File: src/rtl/instruction_fetch_pkg.sv
// Shared definitions for the instruction fetch unit: FSM states and fetch geometry.
package instruction_fetch_pkg;

  typedef enum logic [1:0] {
    StIdle   = 2'b00,
    StAccess = 2'b01,
    StHold   = 2'b10
  } fetch_state_e;

  localparam int unsigned InstrWidth = 32;
  localparam logic [31:0] PcIncr     = 32'd4;

endpackage

File: src/rtl/fetch_fifo.sv
// Prefetch buffer for {pc, instruction} entries; synchronous flush beats push and pop.
module fetch_fifo #(
  parameter int unsigned DEPTH = 2,
  parameter int unsigned WIDTH = 64
) (
  input  logic                   clock,
  input  logic                   reset_n,
  input  logic                   push,
  input  logic [WIDTH-1:0]       push_data,
  input  logic                   pop,
  input  logic                   flush,
  output logic [WIDTH-1:0]       head,
  output logic                   full,
  output logic                   empty,
  output logic [$clog2(DEPTH):0] count
);

  localparam int unsigned PtrW = $clog2(DEPTH);
  localparam int unsigned CntW = PtrW + 1;

  logic [WIDTH-1:0] mem_q [DEPTH];
  logic [PtrW-1:0]  wr_ptr_q, rd_ptr_q;
  logic [CntW-1:0]  count_q;
  logic             do_push, do_pop;

  assign empty = (count_q == '0);
  assign full  = (count_q == CntW'(DEPTH));

  // A pop frees a slot in the same edge, so a full FIFO can still accept a push.
  assign do_pop  = pop && !empty && !flush;
  assign do_push = push && (!full || do_pop) && !flush;

  always_ff @(posedge clock or negedge reset_n) begin
    if (!reset_n) begin
      wr_ptr_q <= '0;
      rd_ptr_q <= '0;
      count_q  <= '0;
    end else if (flush) begin
      wr_ptr_q <= '0;
      rd_ptr_q <= '0;
      count_q  <= '0;
    end else begin
      if (do_push) wr_ptr_q <= wr_ptr_q + PtrW'(1);
      if (do_pop)  rd_ptr_q <= rd_ptr_q + PtrW'(1);
      case ({do_push, do_pop})
        2'b10:   count_q <= count_q + CntW'(1);
        2'b01:   count_q <= count_q - CntW'(1);
        default: count_q <= count_q;
      endcase
    end
  end

  always_ff @(posedge clock) begin
    if (do_push) mem_q[wr_ptr_q] <= push_data;
  end

  assign head  = mem_q[rd_ptr_q];
  assign count = count_q;

endmodule

File: src/rtl/instruction_fetch.sv
// Instruction fetch unit: sequential ROM reads into a prefetch FIFO with redirect support.
module instruction_fetch
  import instruction_fetch_pkg::*;
#(
  parameter logic [31:0] RESET_PC    = 32'h0000_0000,
  parameter int unsigned WAIT_CYCLES = 1,
  parameter int unsigned FIFO_DEPTH  = 2
) (
  input  logic        clock,
  input  logic        reset_n,
  output logic [31:0] address,
  output logic        chip_select,
  output logic        output_enable,
  input  logic [63:0] data,
  input  logic        redirect,
  input  logic [31:0] redirect_pc,
  output logic        instr_valid,
  input  logic        instr_ready,
  output logic [31:0] instr_word,
  output logic [31:0] instr_pc
);

  localparam int unsigned    CntW      = $clog2(FIFO_DEPTH) + 1;
  localparam int unsigned    EntryW    = 2 * InstrWidth;
  localparam logic [CntW-1:0] DepthCnt = CntW'(FIFO_DEPTH);
  localparam logic [2:0]     WaitLast  = 3'(WAIT_CYCLES);
  localparam logic [31:0]    ResetPcAl = {RESET_PC[31:2], 2'b00};

  fetch_state_e    state_q, state_d;
  logic [31:0]     fetch_pc_q, fetch_pc_d;
  logic [2:0]      wait_q, wait_d;
  logic            started_q;
  logic [31:0]     addr_hold_q;

  logic            push, pop, space;
  logic            fifo_full, fifo_empty;
  logic [CntW-1:0] fifo_count;
  logic [EntryW-1:0] fifo_head;

  logic unused_bits;
  assign unused_bits = ^{data[63:32], redirect_pc[1:0], fifo_empty};

  assign instr_valid = !fifo_empty;
  assign pop         = instr_valid && instr_ready;
  // A pop in this cycle frees a slot at the coming edge.
  assign space       = !fifo_full || pop;

  always_comb begin
    state_d    = state_q;
    fetch_pc_d = fetch_pc_q;
    wait_d     = wait_q;
    push       = 1'b0;

    case (state_q)
      StIdle: begin
        // started_q holds off the first access by one edge after reset release.
        if (started_q) state_d = space ? StAccess : StHold;
      end
      StAccess: begin
        if (wait_q == WaitLast) begin
          push       = 1'b1;
          fetch_pc_d = fetch_pc_q + PcIncr;
          wait_d     = '0;
          state_d    = (pop || (fifo_count + CntW'(1) < DepthCnt)) ? StAccess : StHold;
        end else begin
          wait_d = wait_q + 3'd1;
        end
      end
      StHold: begin
        if (space) state_d = StAccess;
      end
      default: state_d = StIdle;
    endcase

    if (redirect) begin
      state_d    = StIdle;
      fetch_pc_d = {redirect_pc[31:2], 2'b00};
      wait_d     = '0;
      push       = 1'b0;
    end
  end

  always_ff @(posedge clock or negedge reset_n) begin
    if (!reset_n) begin
      state_q     <= StIdle;
      fetch_pc_q  <= ResetPcAl;
      wait_q      <= '0;
      started_q   <= 1'b0;
      addr_hold_q <= RESET_PC;
    end else begin
      state_q    <= state_d;
      fetch_pc_q <= fetch_pc_d;
      wait_q     <= wait_d;
      started_q  <= 1'b1;
      if (state_q == StAccess) addr_hold_q <= fetch_pc_q;
    end
  end

  assign chip_select   = (state_q == StAccess);
  assign output_enable = (state_q == StAccess);
  assign address       = (state_q == StAccess) ? fetch_pc_q : addr_hold_q;

  fetch_fifo #(
    .DEPTH(FIFO_DEPTH),
    .WIDTH(EntryW)
  ) u_fetch_fifo (
    .clock    (clock),
    .reset_n  (reset_n),
    .push     (push),
    .push_data({fetch_pc_q, data[InstrWidth-1:0]}),
    .pop      (pop),
    .flush    (redirect),
    .head     (fifo_head),
    .full     (fifo_full),
    .empty    (fifo_empty),
    .count    (fifo_count)
  );

  assign instr_pc   = fifo_head[EntryW-1:InstrWidth];
  assign instr_word = fifo_head[InstrWidth-1:0];

endmodule

File: config.mk
export PLATFORM = ihp-sg13g2
export DESIGN_NAME = instruction_fetch
export DESIGN_NICKNAME = d
export VERILOG_FILES = /design/src/rtl/instruction_fetch_pkg.sv /design/src/rtl/fetch_fifo.sv /design/src/rtl/instruction_fetch.sv
export SDC_FILE = /design/constraint.sdc
export NUM_CORES = 1
export LEC_CHECK = 0
export CAP_MARGIN = 15
export CORE_ASPECT_RATIO = 0.75
export CORE_MARGIN = 20
export CORE_UTILIZATION = 60
export CTS_BUF_LIST = sg13g2_buf_2 sg13g2_buf_4 sg13g2_buf_8
export DETAILED_ROUTE_END_ITERATION = 16
export DONT_BUFFER_PORTS = 1
export PLACE_DENSITY = 0.78
export SLEW_MARGIN = 20
export SYNTH_ARGS = -nofsm -noshare
export SYNTH_HDL_FRONTEND = slang
export SYNTH_SLANG_ARGS = --single-unit
File: constraint.sdc
create_clock -name clock -period 4 [get_ports clock]
set_clock_uncertainty 0.15 [all_clocks]
set_input_delay 0.2 -clock clock [delete_from_list [all_inputs] [get_ports clock]]
set_output_delay 0.2 -clock clock [all_outputs]
set_load 0.005 [all_outputs]
# Yosys cells after proc, flatten, opt, wreduce, memory -nomap -nowiden
# Memories as Yosys holds them, arrays and structs flattened.
# Cells that the tools add are included.
[word_totals] reg_bits=74 latchBits=0 ram_bits=128 romBits=0 out_inout_bits=99 elab_cells=70 mem_count=1
[classes] n_addsub=6 multipliers=0 div=0 order_cmp=1 n_eq_ne=9 shift=0 muxes=25 bitwise_logic=0 n_reduce_logical=20
[memory_table] name="u_fetch_fifo.mem_q" words=2 word_bits=64 rd=1 rd_clocked_by_memory_dff=0 write_ports=1 line_no="fetch_fifo.sv:21" source="logic [WIDTH-1:0] mem_q [DEPTH];"
[op_table] cell="32-bit 2-to-1 mux" count=4
[op_table] cell="32-bit by 3-bit adder with 32-bit output (second input constant)" count=1
[op_table] cell="2-bit 2-to-1 mux" count=7
[op_table] cell="1-bit 2-to-1 mux" count=9
[op_table] cell="3-bit 2-to-1 mux" count=3
[op_table] cell="2-bit nonzero test" count=4
[op_table] cell="2-bit equality test (second input constant)" count=3
[op_table] cell="3-bit inequality test (second input constant)" count=2
[op_table] cell="2-bit one-hot mux with 3 select lines" count=1
[op_table] cell="1-bit logical AND" count=5
[op_table] cell="2-bit by 1-bit equality test with 1-bit output (second input constant)" count=2
[op_table] cell="2-bit logical NOT" count=2
[op_table] cell="2-bit one-hot mux with 2 select lines" count=1
[op_table] cell="3-bit by 1-bit adder with 3-bit output (second input constant)" count=1
[op_table] cell="3-bit by 1-bit equality test with 1-bit output (second input constant)" count=1
[op_table] cell="1-bit logical NOT" count=3
[op_table] cell="1-bit logical OR" count=3
[op_table] cell="3-bit by 1-bit inequality test with 1-bit output (second input constant)" count=1
[op_table] cell="3-bit AND reduction" count=1
[op_table] cell="3-bit nonzero test" count=1
[op_table] cell="1-bit adder (second input constant)" count=2
[op_table] cell="2-bit by 1-bit adder with 2-bit output (second input constant)" count=1
[op_table] cell="2-bit less-than comparator (second input constant)" count=1
[op_table] cell="2-bit AND reduction" count=1
[op_table] cell="2-bit by 1-bit subtractor with 2-bit output (second input constant)" count=1

# Logic depth before layout (Yosys ltp)
# Gate-level depths: netlist of run 1.
[depth] depth_word=11 depth_mapped=11 mapped_depth_nobuf=6

# Modules after synthesis
# From an unflattened synthesis of run 1, not the netlist that was laid out.
[hier_totals] hier_cells=659 area_unflattened_um2=16627.1
[by_module_without_submodules] mod="fetch_fifo" n_inst=1 cells_each=369 area_per_inst_um2=10790.2
[by_module_without_submodules] mod="instruction_fetch" n_inst=1 cells_each=290 area_per_inst_um2=5836.9

# Worst setup path before layout of run 1
# No wires, ideal clock.
[synth_timing] kind="register -> register" start="reg state_q[1]" end="mem u_fetch_fifo.mem_q[0][50]" setup_time_ps=122 t_arrival_ps=1163 required_ps=3728 slack_ps=2565 stages_incl_launch_ff=11 path_buffers=4 period_less_slack_ps=1435 path_cell_list="dfrbpq_1 nand2b_2 buf_4 inv_8 nand3_1 buf_4 nor3_2 nor2b_2 buf_8 buf_16 mux2_1"
[synth_via] elab_chain_cells=7
[synth_lines] item="start, declared" line_no="instruction_fetch.sv:29" source="fetch_state_e state_q, state_d;"
[synth_lines] item="start signal, assigned" line_no="instruction_fetch.sv:85" source="state_q <= StIdle;"
[synth_lines] item="start signal, assigned" line_no="instruction_fetch.sv:91" source="state_q <= state_d;"
[synth_lines] item="2-bit by 1-bit equality test with 1-bit output"
[synth_lines] item="net chip_select" line_no="instruction_fetch.sv:12" source="output logic chip_select,"
[synth_lines] item="1-bit 2-to-1 mux" line_no="instruction_fetch.sv:54" source="case (state_q)"
[synth_lines] item="1-bit 2-to-1 mux" line_no="instruction_fetch.sv:75" source="if (redirect) begin"
[synth_lines] item="1-bit logical AND (2 in a row)" line_no="fetch_fifo.sv:31" source="assign do_push = push && (!full || do_pop) && !flush;"
[synth_lines] item="1-bit 2-to-1 mux" line_no="fetch_fifo.sv:54" source="if (do_push) mem_q[wr_ptr_q] <= push_data;"
[synth_lines] item="1-bit 2-to-1 mux (not written as such)" line_no="fetch_fifo.sv:54"
[synth_lines] item="end, declared" line_no="fetch_fifo.sv:21"
# The timed path passes the listed nets, and every way through them passes these cells.

# Worst setup path in the final report of run 1
[layout_timing] start="reg state_q[0]" end="mem u_fetch_fifo.mem_q[0][30]"
# The elaborated chain is that of the path after synthesis.

==> flow_summary.ini, run 1 <==
[critical_path]
cp_common_cell = buf_1
rr_endpoint = u_fetch_fifo.mem_q[0][30]
path_cells = nand2b_2 > inv_8 > nand3_1 > nor3_2 > nor2b_2 > buf_1 > buf_1 > mux2_1
slowest_stage = nor2b_2
critPathKind = reg2reg
rrSetupSlack_ns = 1.79
arrival_ns = 2.25
worstPathRequired_ns = 4.04
cp-end-kind = register
path_max_fanout = 8
start_kind = register
max_stage_delay_ns = 0.29
reg2reg_depth = 8
r2r_start = state_q[0]

[pwr]
peakVddDrop_uv = 4800
power_leakage_nw = 620
power_density_nw_per_um2 = 280

[status]
failed_checks = max-fanout violations
outcome = finished, violations left

[floorplanning]
fp.dieArea_um2 = 42600
io_pins = 199
die_width_um = 232
die_y_um = 184
nWellTaps = 0
core-area_um2 = 26800
rows = 37
initial_core_util_pct = 61.7

[detailed_routing]
drt-initial-drc-count = 310
wl_per_cell_um = 33.7
drt-metal2-wl_um = 17500
first_pass_iters = 4
ant_nets = 0
vias_per_cell = 6.07
route.vias.total = 5673
wl_metal4_um = 460
drc_errors = 0
wl_metal3_um = 13500
drt_wl_total_um = 31500

[placement]
place_congestion = 0.542
dp_hpwl_um = 22100
dp_cells = 791
io_buffers = 0

[timing]
timing.hold.ws_ns = 0.0953
fin_crit_sh_pct = 55.2
rsz0062_at_grt = false
drv_fanout = 1
fmax_mhz = 453
slew-limit-headroom_pct = 82.6
finalSetupViolCount = 0
min_period_ns = 2.21
tightestPinTransition_ns = 0.437
fin_tns_setup_ns = 0
hold_violations = 0
slew_violations = 0

[hold_path]
hold_start = redirect
hold_path_depth = 3
holdPathEnd = u_fetch_fifo.mem_q[0][62]
hold_path_class = in2reg

[yosys]
netlist_area_um2 = 16500
ys_seq_area_share_pct = 58.1
ys_ff_latch = 196
syn_inst = 697
synth_flop_cell = dfrbpq_1
avgSynthCellArea_um2 = 23.7
yosysWarnings = 1
yosysUniqueCellTypes = 33

[clock_tree]
clock-sinks = 196
cts_inserted_buffers = 49
htree_num_levels = 5
cts_root_buf = buf_8
tritoncts = built
clk_pin_slew_ns = 0.03
clk_latency_ns = 0.31
clockBufferDepth = 3

[grt]
grt_pass1_wl_um = 46300
grt_pass1_vias = 6073
grt_max_degree = 73
grt_usage_pct = 9.50
antenna_found_initial = 0
grt_overflow_total = 0

[finish]
n_antenna_cell = 0
finalNonFillerCells = 934
drive_above_1_share_pct = 5.89
area_growth_syn_to_layout_pct = 16.3
num-nets-final = 1032

[flow_run]
maxCapViolations = 0
## Yosys cell counts (7+ instances only)
master	number	area, um2
mux2_1	212	3850
dfrbpq_1	196	9600
nand2_1	49	356
buf_1	41	298
o21ai_1	38	345
xnor2_1	27	392
nor4_1	18	196
inv_1	12	65.3
nor2_1	10	72.6
a21oi_1	9	81.6
buf_2	9	81.6
buf_8	9	212
nand4_1	7	76.2
nor3_1	7	63.5
xor2_1	7	102
## state kept, by name (all words and copies together), names as in the netlist
register               cells
state_q                    2
fetch_pc_q                30
u_fetch_fifo.mem_q       124
u_fetch_fifo.count         2
addr_hold_q               32
wait_q                     3
u_fetch_fifo.wr_ptr_q      1
u_fetch_fifo.rd_ptr_q      1
started_q                  1
## per-layer routing
metal,GRT usage (%),part of all wire [%],vias to the layer above
Metal5,0,0,-
Metal1,-,-,2912
Metal4,0.177,1.5,0
Metal2,24.4,56,2680
Metal3,14.6,43,81
## layout by cell type, fill, tap and decap left out, types with 9 or more instances in the layout
cell,synthesis,final
a21oi_1,9,9
buf_1,41,61
buf_8,9,49
dfrbpq_1,196,196
dlygate4sd3_1,0,67
inv_1,12,16
mux2_1,212,212
nand2_1,49,49
nor2_1,10,10
nor4_1,18,18
o21ai_1,38,38
tiehi,1,125
xnor2_1,27,27
## kinds of logic (layout without fill, tap and decap cells)
kind of cell	Yosys count	after routing	synth area share, %
muxes	212	212	23.3
AOI/OAI and AO/OA	50	50	2.80
other	2	127	0.0878
xor gates and xnor gates	34	34	2.98
and+or+nand+nor	121	121	6.74
DFF	196	196	58.1
buffers and inverters	82	194	6.08
## cell type report
cell class	count	area [um2]
clock buffer	49	1160
clock inverter	4	21.8
fill	1070	7550
inverter	13	83.5
multi-input combinational	417	5920
sequential	196	9600
tie	127	922
timing repair buffer	128	1540
## repair_timing
action,4_1_cts,5_1_grt
setup buffers,0,0
endpoints found under the setup margin,0,0
hold buffers,67,0
endpoints found under the hold margin,175,0
gates resized for setup,0,0
## critical path, delay by kind of cell, from the launching register on
kind                   cells  cell delay (ns)
and+or+nand+nor            4             0.83
buffers and inverters      3             0.63
DFF                        1             0.25
muxes                      1             0.22
## where the power goes
group / switching [W] / internal [W] / total [W]
combinational: 0.000264 / 0.000355 / 0.000619
clock: 0.000535 / 0.000900 / 0.00144
sequential: 0.000155 / 0.00317 / 0.00333
## per-stage QoR
step	total power, W	setup WS (ns)	cell area, um2	util [%]
4_1_cts	0.00541	1.65	19100	71.2
3_5_place_dp	0.00391	1.78	16800	62.7
6_report	0.00538	1.79	19200	71.8
3_3_place_gp	0.00387	1.85	16800	62.7
5_1_grt	0.00557	1.60	19200	71.8
2_1_floorplan	0.00374	2.57	17400	-
## worst max-delay path by stage
stage / startpoint / to / slack (ns) / depth (start not counted)
after floorplan: state_q[1] / u_fetch_fifo.mem_q[0][50] / 2.57 / 10
after global placement: state_q[0] / u_fetch_fifo.mem_q[0][24] / 1.85 / 8
after detailed placement: state_q[0] / u_fetch_fifo.mem_q[0][30] / 1.78 / 8
after CTS: reset_n / addr_hold_q[21] / 1.65 / 1
after global routing: state_q[1] / u_fetch_fifo.mem_q[0][9] / 1.60 / 8
final: state_q[0] / u_fetch_fifo.mem_q[0][30] / 1.79 / 8
Power figures use the tool's default switching activity.
==> run 2: changes to the inputs <==
--- a/config.mk
+++ b/config.mk
@@ -5,6 +5,7 @@
 export SDC_FILE = /design/constraint.sdc
 export NUM_CORES = 1
 export LEC_CHECK = 0
+export ABC_AREA = 1
 export CAP_MARGIN = 15
 export CORE_ASPECT_RATIO = 0.75
 export CORE_MARGIN = 20
==> constraint.sdc (replaced) <==
create_clock -name clock -period 2.1 [get_ports clock]
set_clock_uncertainty 0.15 [all_clocks]
set_input_delay 0.105 -clock clock [delete_from_list [all_inputs] [get_ports clock]]
set_output_delay 0.105 -clock clock [all_outputs]
set_load 0.005 [all_outputs]
==> run 2 against run 1 <==
Against the previous run:
- the flow finishes with violations (max-fanout violations, negative setup slack)
- clock power up 91%
- global-route usage up 1.1 points
- die area down 2.2%
- largest cell class unchanged
- largest power group unchanged
==> flow_summary.ini, run 2 <==
[timing]
fin_crit_sh_pct = 110
fin_tns_setup_ns = -1.27
tightestPinTransition_ns = 0.251
finalSetupViolCount = 7
drv_fanout = 2
hold_violations = 0
worst_slack_ns = -0.214
timing.hold.ws_ns = 0.0875
fmax_mhz = 432
min_period_ns = 2.31
slew_violations = 0
rsz0062_at_grt = true
slew-limit-headroom_pct = 90.0

[yosys]
yosysTopAreaCell = dfrbpq_1
synth_flop_cell = dfrbpq_1
yosysWarnings = 1
yosys-top-cells-area = dfrbpq_1 60%, nand2_1 9.3%, o21ai_1 7.9%
ys_seq_area_share_pct = 59.7
yosys.area.top_type_share_pct = 59.7
netlist_area_um2 = 16100
ys_ff_latch = 196
synth_common_cells = 207 x nand2_1, 196 x dfrbpq_1, 140 x o21ai_1
yosysUniqueCellTypes = 24
synth_most_common_cell = nand2_1
syn_inst = 936
avgSynthCellArea_um2 = 17.2

[placement]
dp_hpwl_um = 23400
post_dp_cell_area_um2 = 17300
place_congestion = 0.523
io_buffers = 0
dp_cells = 1098

[finish]
max_flop_register = u_fetch_fifo.mem_q
finalNonFillerCells = 1274
layout_commonest_cell = nand2_1
postLayoutCellArea_um2 = 20300
largestRegisters = u_fetch_fifo.mem_q (124), addr_hold_q (32), fetch_pc_q (30)
mostFrequentLayoutCells = 203 x nand2_1, 193 x dfrbpq_1, 140 x o21ai_1
fillers = 1000
n_antenna_cell = 0
drive_above_1_share_pct = 7.14
area_growth_syn_to_layout_pct = 26.2
largest_reg_flops = 124
num-nets-final = 1371

[grt]
metal3_usage_pct = 16.5
grt_overflow_total = 0
grt_max_degree = 73
antenna_found_initial = 0
use_metal4_pct = 0.177
grt.metal2_usage_pct = 26.8
grt_pass1_vias = 7406
busiest_layer = Metal2
grt_pass1_wl_um = 51300
grt_usage_pct = 10.6

[clock_tree]
cts_inserted_buffers = 49
clock-sinks = 196
clk_latency_ns = 0.31
tritoncts = built
cts_root_buf = buf_8
clk_pin_slew_ns = 0.03
clockBufferDepth = 3
htree_num_levels = 5

[status]
failed_checks = max-fanout violations, negative setup slack
outcome = finished, violations left

[detailed_routing]
drc_errors = 0
drt-initial-drc-count = 413
first_pass_iters = 5
route.vias.total = 7322
drt_wl_total_um = 33800
wl_per_cell_um = 26.5
vias_per_cell = 5.75
ant_nets = 0

[floorplanning]
core-area_um2 = 25700
initial_core_util_pct = 62.7
rows = 36
fp.dieArea_um2 = 41700
die_width_um = 229
nWellTaps = 0
io_pins = 199
die_y_um = 182

[pwr]
power_density_nw_per_um2 = 616
power_leakage_nw = 485
peakVddDrop_uv = 11200

[critical_path]
cp-end-kind = register
path_max_fanout = 3
arrival_ns = 2.36
worstPathRequired_ns = 2.14
critPathBufInv = 3
max_stage_delay_ns = 0.19
crit_family = simple AND/OR/NAND/NOR gates
reg2reg_depth = 18
critPathKind = reg2reg
start_kind = register
cp.depth = 18
path_cells = nand2_2 > nor3_2 > nand4_1 > nor3_2 > nand4_1 > buf_2 > nor3_2 > buf_2 > nand3_1 > nor3_2 > nand3_1 > nor3_2 > nand3_1 > nor2_2 > inv_2 > nand2_2 > nand3_1 > nand3_1
slowest_stage = dfrbpq_2

[hold_path]
hold_path_class = in2reg
hold_path_depth = 2

[flow_run]
maxCapViolations = 0
==> run 2: repair_timing <==
item	in CTS	in global routing
endpoints found under the hold margin	174	75
resized for setup	3	23
setup endpoints to repair	6	53
pin swaps	0	5
setup buffers	27	8
gates cloned	0	0
hold buffers	93	3
==> run 2: layout make-up <==
class	instances	area, um2	share of cell area, %
Clock buffer	50	1160	5.73
Clock inverter	4	21.8	0.107
Inverter	90	504	2.48
Multi-Input combinational cell	592	5620	27.6
Sequential cell	196	9610	47.3
Tie cell	127	922	4.54
Timing Repair Buffer	215	2480	12.2
==> run 2: path summary, 6_finish.rpt <==
path	startpoint	end	slack, ns
min	redirect	wait_q[2]	0.09
max	fetch_pc_q[2]	fetch_pc_q[27]	-0.21
min in group asynchronous	reset_n	addr_hold_q[1]	0.37
min reg2reg	u_fetch_fifo.mem_q[0][44]	u_fetch_fifo.mem_q[0][44]	0.13
max in group asynchronous	reset_n	addr_hold_q[3]	1.37
max reg2reg	fetch_pc_q[2]	fetch_pc_q[27]	-0.21
==> run 2: cell families after synthesis <==
kind of cell / synth area share, %
simple gates: 16.3
flops: 59.7
compound gates: 11.1
buf+inv: 5.60
mux: 6.99
xor+xnor: 0.271
other cells: 0.0902
==> run 2: power by group <==
group          internal (W)  total [W]  switching, W
Combinational       0.00107    0.00251       0.00144
Sequential          0.00683    0.00725      0.000420
Clock               0.00172    0.00275       0.00102
Total               0.00963     0.0125       0.00289
==> run 2: worst reg2reg max path: stages (launching register included) <==
cell,delay [ns]
dfrbpq_2,0.19
nand2_2,0.06
nor3_2,0.09
nand4_1,0.17
nor3_2,0.14
nand4_1,0.12
buf_2,0.12
nor3_2,0.10
buf_2,0.11
nand3_1,0.12
nor3_2,0.11
nand3_1,0.13
nor3_2,0.10
nand3_1,0.16
nor2_2,0.13
inv_2,0.06
nand2_2,0.04
nand3_1,0.07
nand3_1,0.05
==> run 2: metal layers <==
layer	wire (um)	share of wire, %
Metal4	895	2.7
Metal3	14200	42
Metal2	18600	55
Metal5	37	0.11
==> run 2: stage by stage <==
stage	setup slack, ns	power [W]	util (%)
2_1_floorplan	-0.0771	0.00885	-
3_3_place_gp	-0.0106	0.00950	67.3
3_5_place_dp	-0.0760	0.00961	67.3
4_1_cts	-0.0265	0.0125	78.6
5_1_grt	-0.354	0.0131	79.1
6_report	-0.214	0.0125	79.1
==> run 3: changes to the inputs <==
--- a/config.mk
+++ b/config.mk
@@ -7,12 +7,12 @@
 export LEC_CHECK = 0
 export ABC_AREA = 1
 export CAP_MARGIN = 15
-export CORE_ASPECT_RATIO = 0.75
 export CORE_MARGIN = 20
 export CORE_UTILIZATION = 60
 export CTS_BUF_LIST = sg13g2_buf_2 sg13g2_buf_4 sg13g2_buf_8
 export DETAILED_ROUTE_END_ITERATION = 16
 export DONT_BUFFER_PORTS = 1
+export GPL_TIMING_DRIVEN = 0
 export PLACE_DENSITY = 0.78
 export SLEW_MARGIN = 20
 export SYNTH_ARGS = -nofsm -noshare
==> run 3 against run 2 <==
Against the previous run:
- the flow still finishes with violations (max-fanout violations, negative setup slack)
- largest power group unchanged
- cell count rose by 1.6%
- final area decreased by 0.48%
- worst setup slack got worse by 0.20 ns
- hold slack lost 0.027 ns
- maximum frequency decreased by 8.0%
- global-route usage grew 0.66 points
- via count up 4.3%
- utilization is 1.1 points lower
- non-clock buffer count rose by 20
- highest routed layer unchanged
- combinational power rose by 5%
- critical path depth up 11
==> flow_summary.ini, run 3 (synthesis gave the netlist of run 2 again) <==
[pwr]
finalPower_w = 0.0126
power_leakage_nw = 499
peakVddDrop_uv = 10900
power_density_nw_per_um2 = 625

[critical_path]
start_kind = register
cp-startpoint = fetch_pc_q[2]
cp-end-kind = register
slowest_stage = dfrbpq_2
r2r_start = fetch_pc_q[2]
max_stage_delay_ns = 0.19
critPathKind = reg2reg
arrival_ns = 2.56
critPathBufInv = 24
worstPathRequired_ns = 2.14
crit_family = buffers and inverters
path_max_fanout = 3
cp_common_cell = buf_1

[detailed_routing]
route.vias.total = 7636
wl_per_cell_um = 28.6
drt_wl_total_um = 37000
wl_metal4_um = 1560
drt-initial-drc-count = 423
wl_metal3_um = 15500
drc_errors = 0
first_pass_iters = 4
drt-metal2-wl_um = 19900
ant_nets = 0
vias_per_cell = 5.90

[finish]
layout_commonest_cell = nand2_1
postLayoutCellArea_um2 = 20200
num-nets-final = 1391
largest_reg_flops = 124
drive_above_1_share_pct = 7.73
largestRegisters = u_fetch_fifo.mem_q (124), addr_hold_q (32), fetch_pc_q (30)
mostFrequentLayoutCells = 204 x nand2_1, 192 x dfrbpq_1, 140 x buf_1, 140 x o21ai_1, 125 x tiehi
max_flop_register = u_fetch_fifo.mem_q
area_growth_syn_to_layout_pct = 25.6
n_antenna_cell = 0

[timing]
slew-limit-headroom_pct = 88.7
tightestPinTransition_ns = 0.282
min_period_ns = 2.52
rsz0062_at_grt = true
fin_tns_setup_ns = -2.95
fmax_mhz = 397
fin_crit_sh_pct = 120
hold_violations = 0
timing.hold.ws_ns = 0.0608
worst_slack_ns = -0.416
slew_violations = 0
drv_fanout = 1
finalSetupViolCount = 11

[clock_tree]
clk_latency_ns = 0.31
tritoncts = built
cts_root_buf = buf_8
htree_num_levels = 5
clockBufferDepth = 3
clk_pin_slew_ns = 0.03
clock-sinks = 196
cts_inserted_buffers = 49

[grt]
grt_overflow_total = 0
grt_usage_pct = 11.3
grt_max_degree = 73
antenna_found_initial = 1
grt_pass1_wl_um = 53800
grt_pass1_vias = 7474

[floorplanning]
io_pins = 199
die_width_um = 204
die_y_um = 204
core-area_um2 = 25900
fp.dieArea_um2 = 41500
nWellTaps = 0
rows = 42
initial_core_util_pct = 62.1

[status]
outcome = finished, violations left
failed_checks = max-fanout violations, negative setup slack

[placement]
post_dp_cell_area_um2 = 17400
place_congestion = 0.542
io_buffers = 0
dp_hpwl_um = 25800
dp_slack_ns = -0.608

[hold_path]
hold_start = redirect
hold_path_class = in2reg

[flow_run]
maxCapViolations = 0
## run 3: area by class of cell
class / count / area [um2]
clock buffer: 50 / 1160
inverter: 90 / 503
multi-input combinational: 592 / 5590
timing repair buffer: 179 / 1990
fill: 1030 / 5690
tie: 127 / 922
sequential: 196 / 9610
clock inverter: 4 / 21.8
buffer: 56 / 423
## run 3: stage by stage
stage	util (%)	instances
after floorplan	-	1061
after global placement	65.6	1061
after detailed placement	67.0	1111
after CTS	76.6	1253
after global routing	78.0	1294
final	78.0	1294
## run 3: per-layer routing
layer / global-route usage [%] / part of all wire (%)
Metal2: 29.5 / 54
Metal3: 16.8 / 42
Metal4: 0.180 / 4.2
Metal5: 0 / 0.049
## run 3: timing repair
action / CTS / global route
pin swaps: 15 / 19
hold endpoints to repair: 170 / 0
hold buffers: 66 / 0
setup endpoints to repair: 125 / 123
resized for setup: 21 / 20
setup buffers: 22 / 34
## run 3: worst register-to-register path: cells and delay by family (launching register included)
kind	cells	stage delay (ns)
compound gates	2	0.15
buf+inv	24	1.70
flops	1	0.19
simple gates	2	0.12
xor+xnor	1	0.09
## run 3: path summary, 6_finish.rpt
path	endpoint	slack, ns	depth (start not counted)
max reg2reg	fetch_pc_q[4]	-0.42	29
max	fetch_pc_q[4]	-0.42	29
min	fetch_pc_q[11]	0.06	4
min in group asynchronous	fetch_pc_q[8]	0.34	2
min reg2reg	u_fetch_fifo.mem_q[1][41]	0.14	2
max in group asynchronous	addr_hold_q[2]	0.84	4
## run 3: report_power, final
group          switching [W]  total, W  internal [W]
clock                0.00106   0.00278       0.00172
sequential          0.000397   0.00723       0.00683
combinational        0.00155   0.00264       0.00109
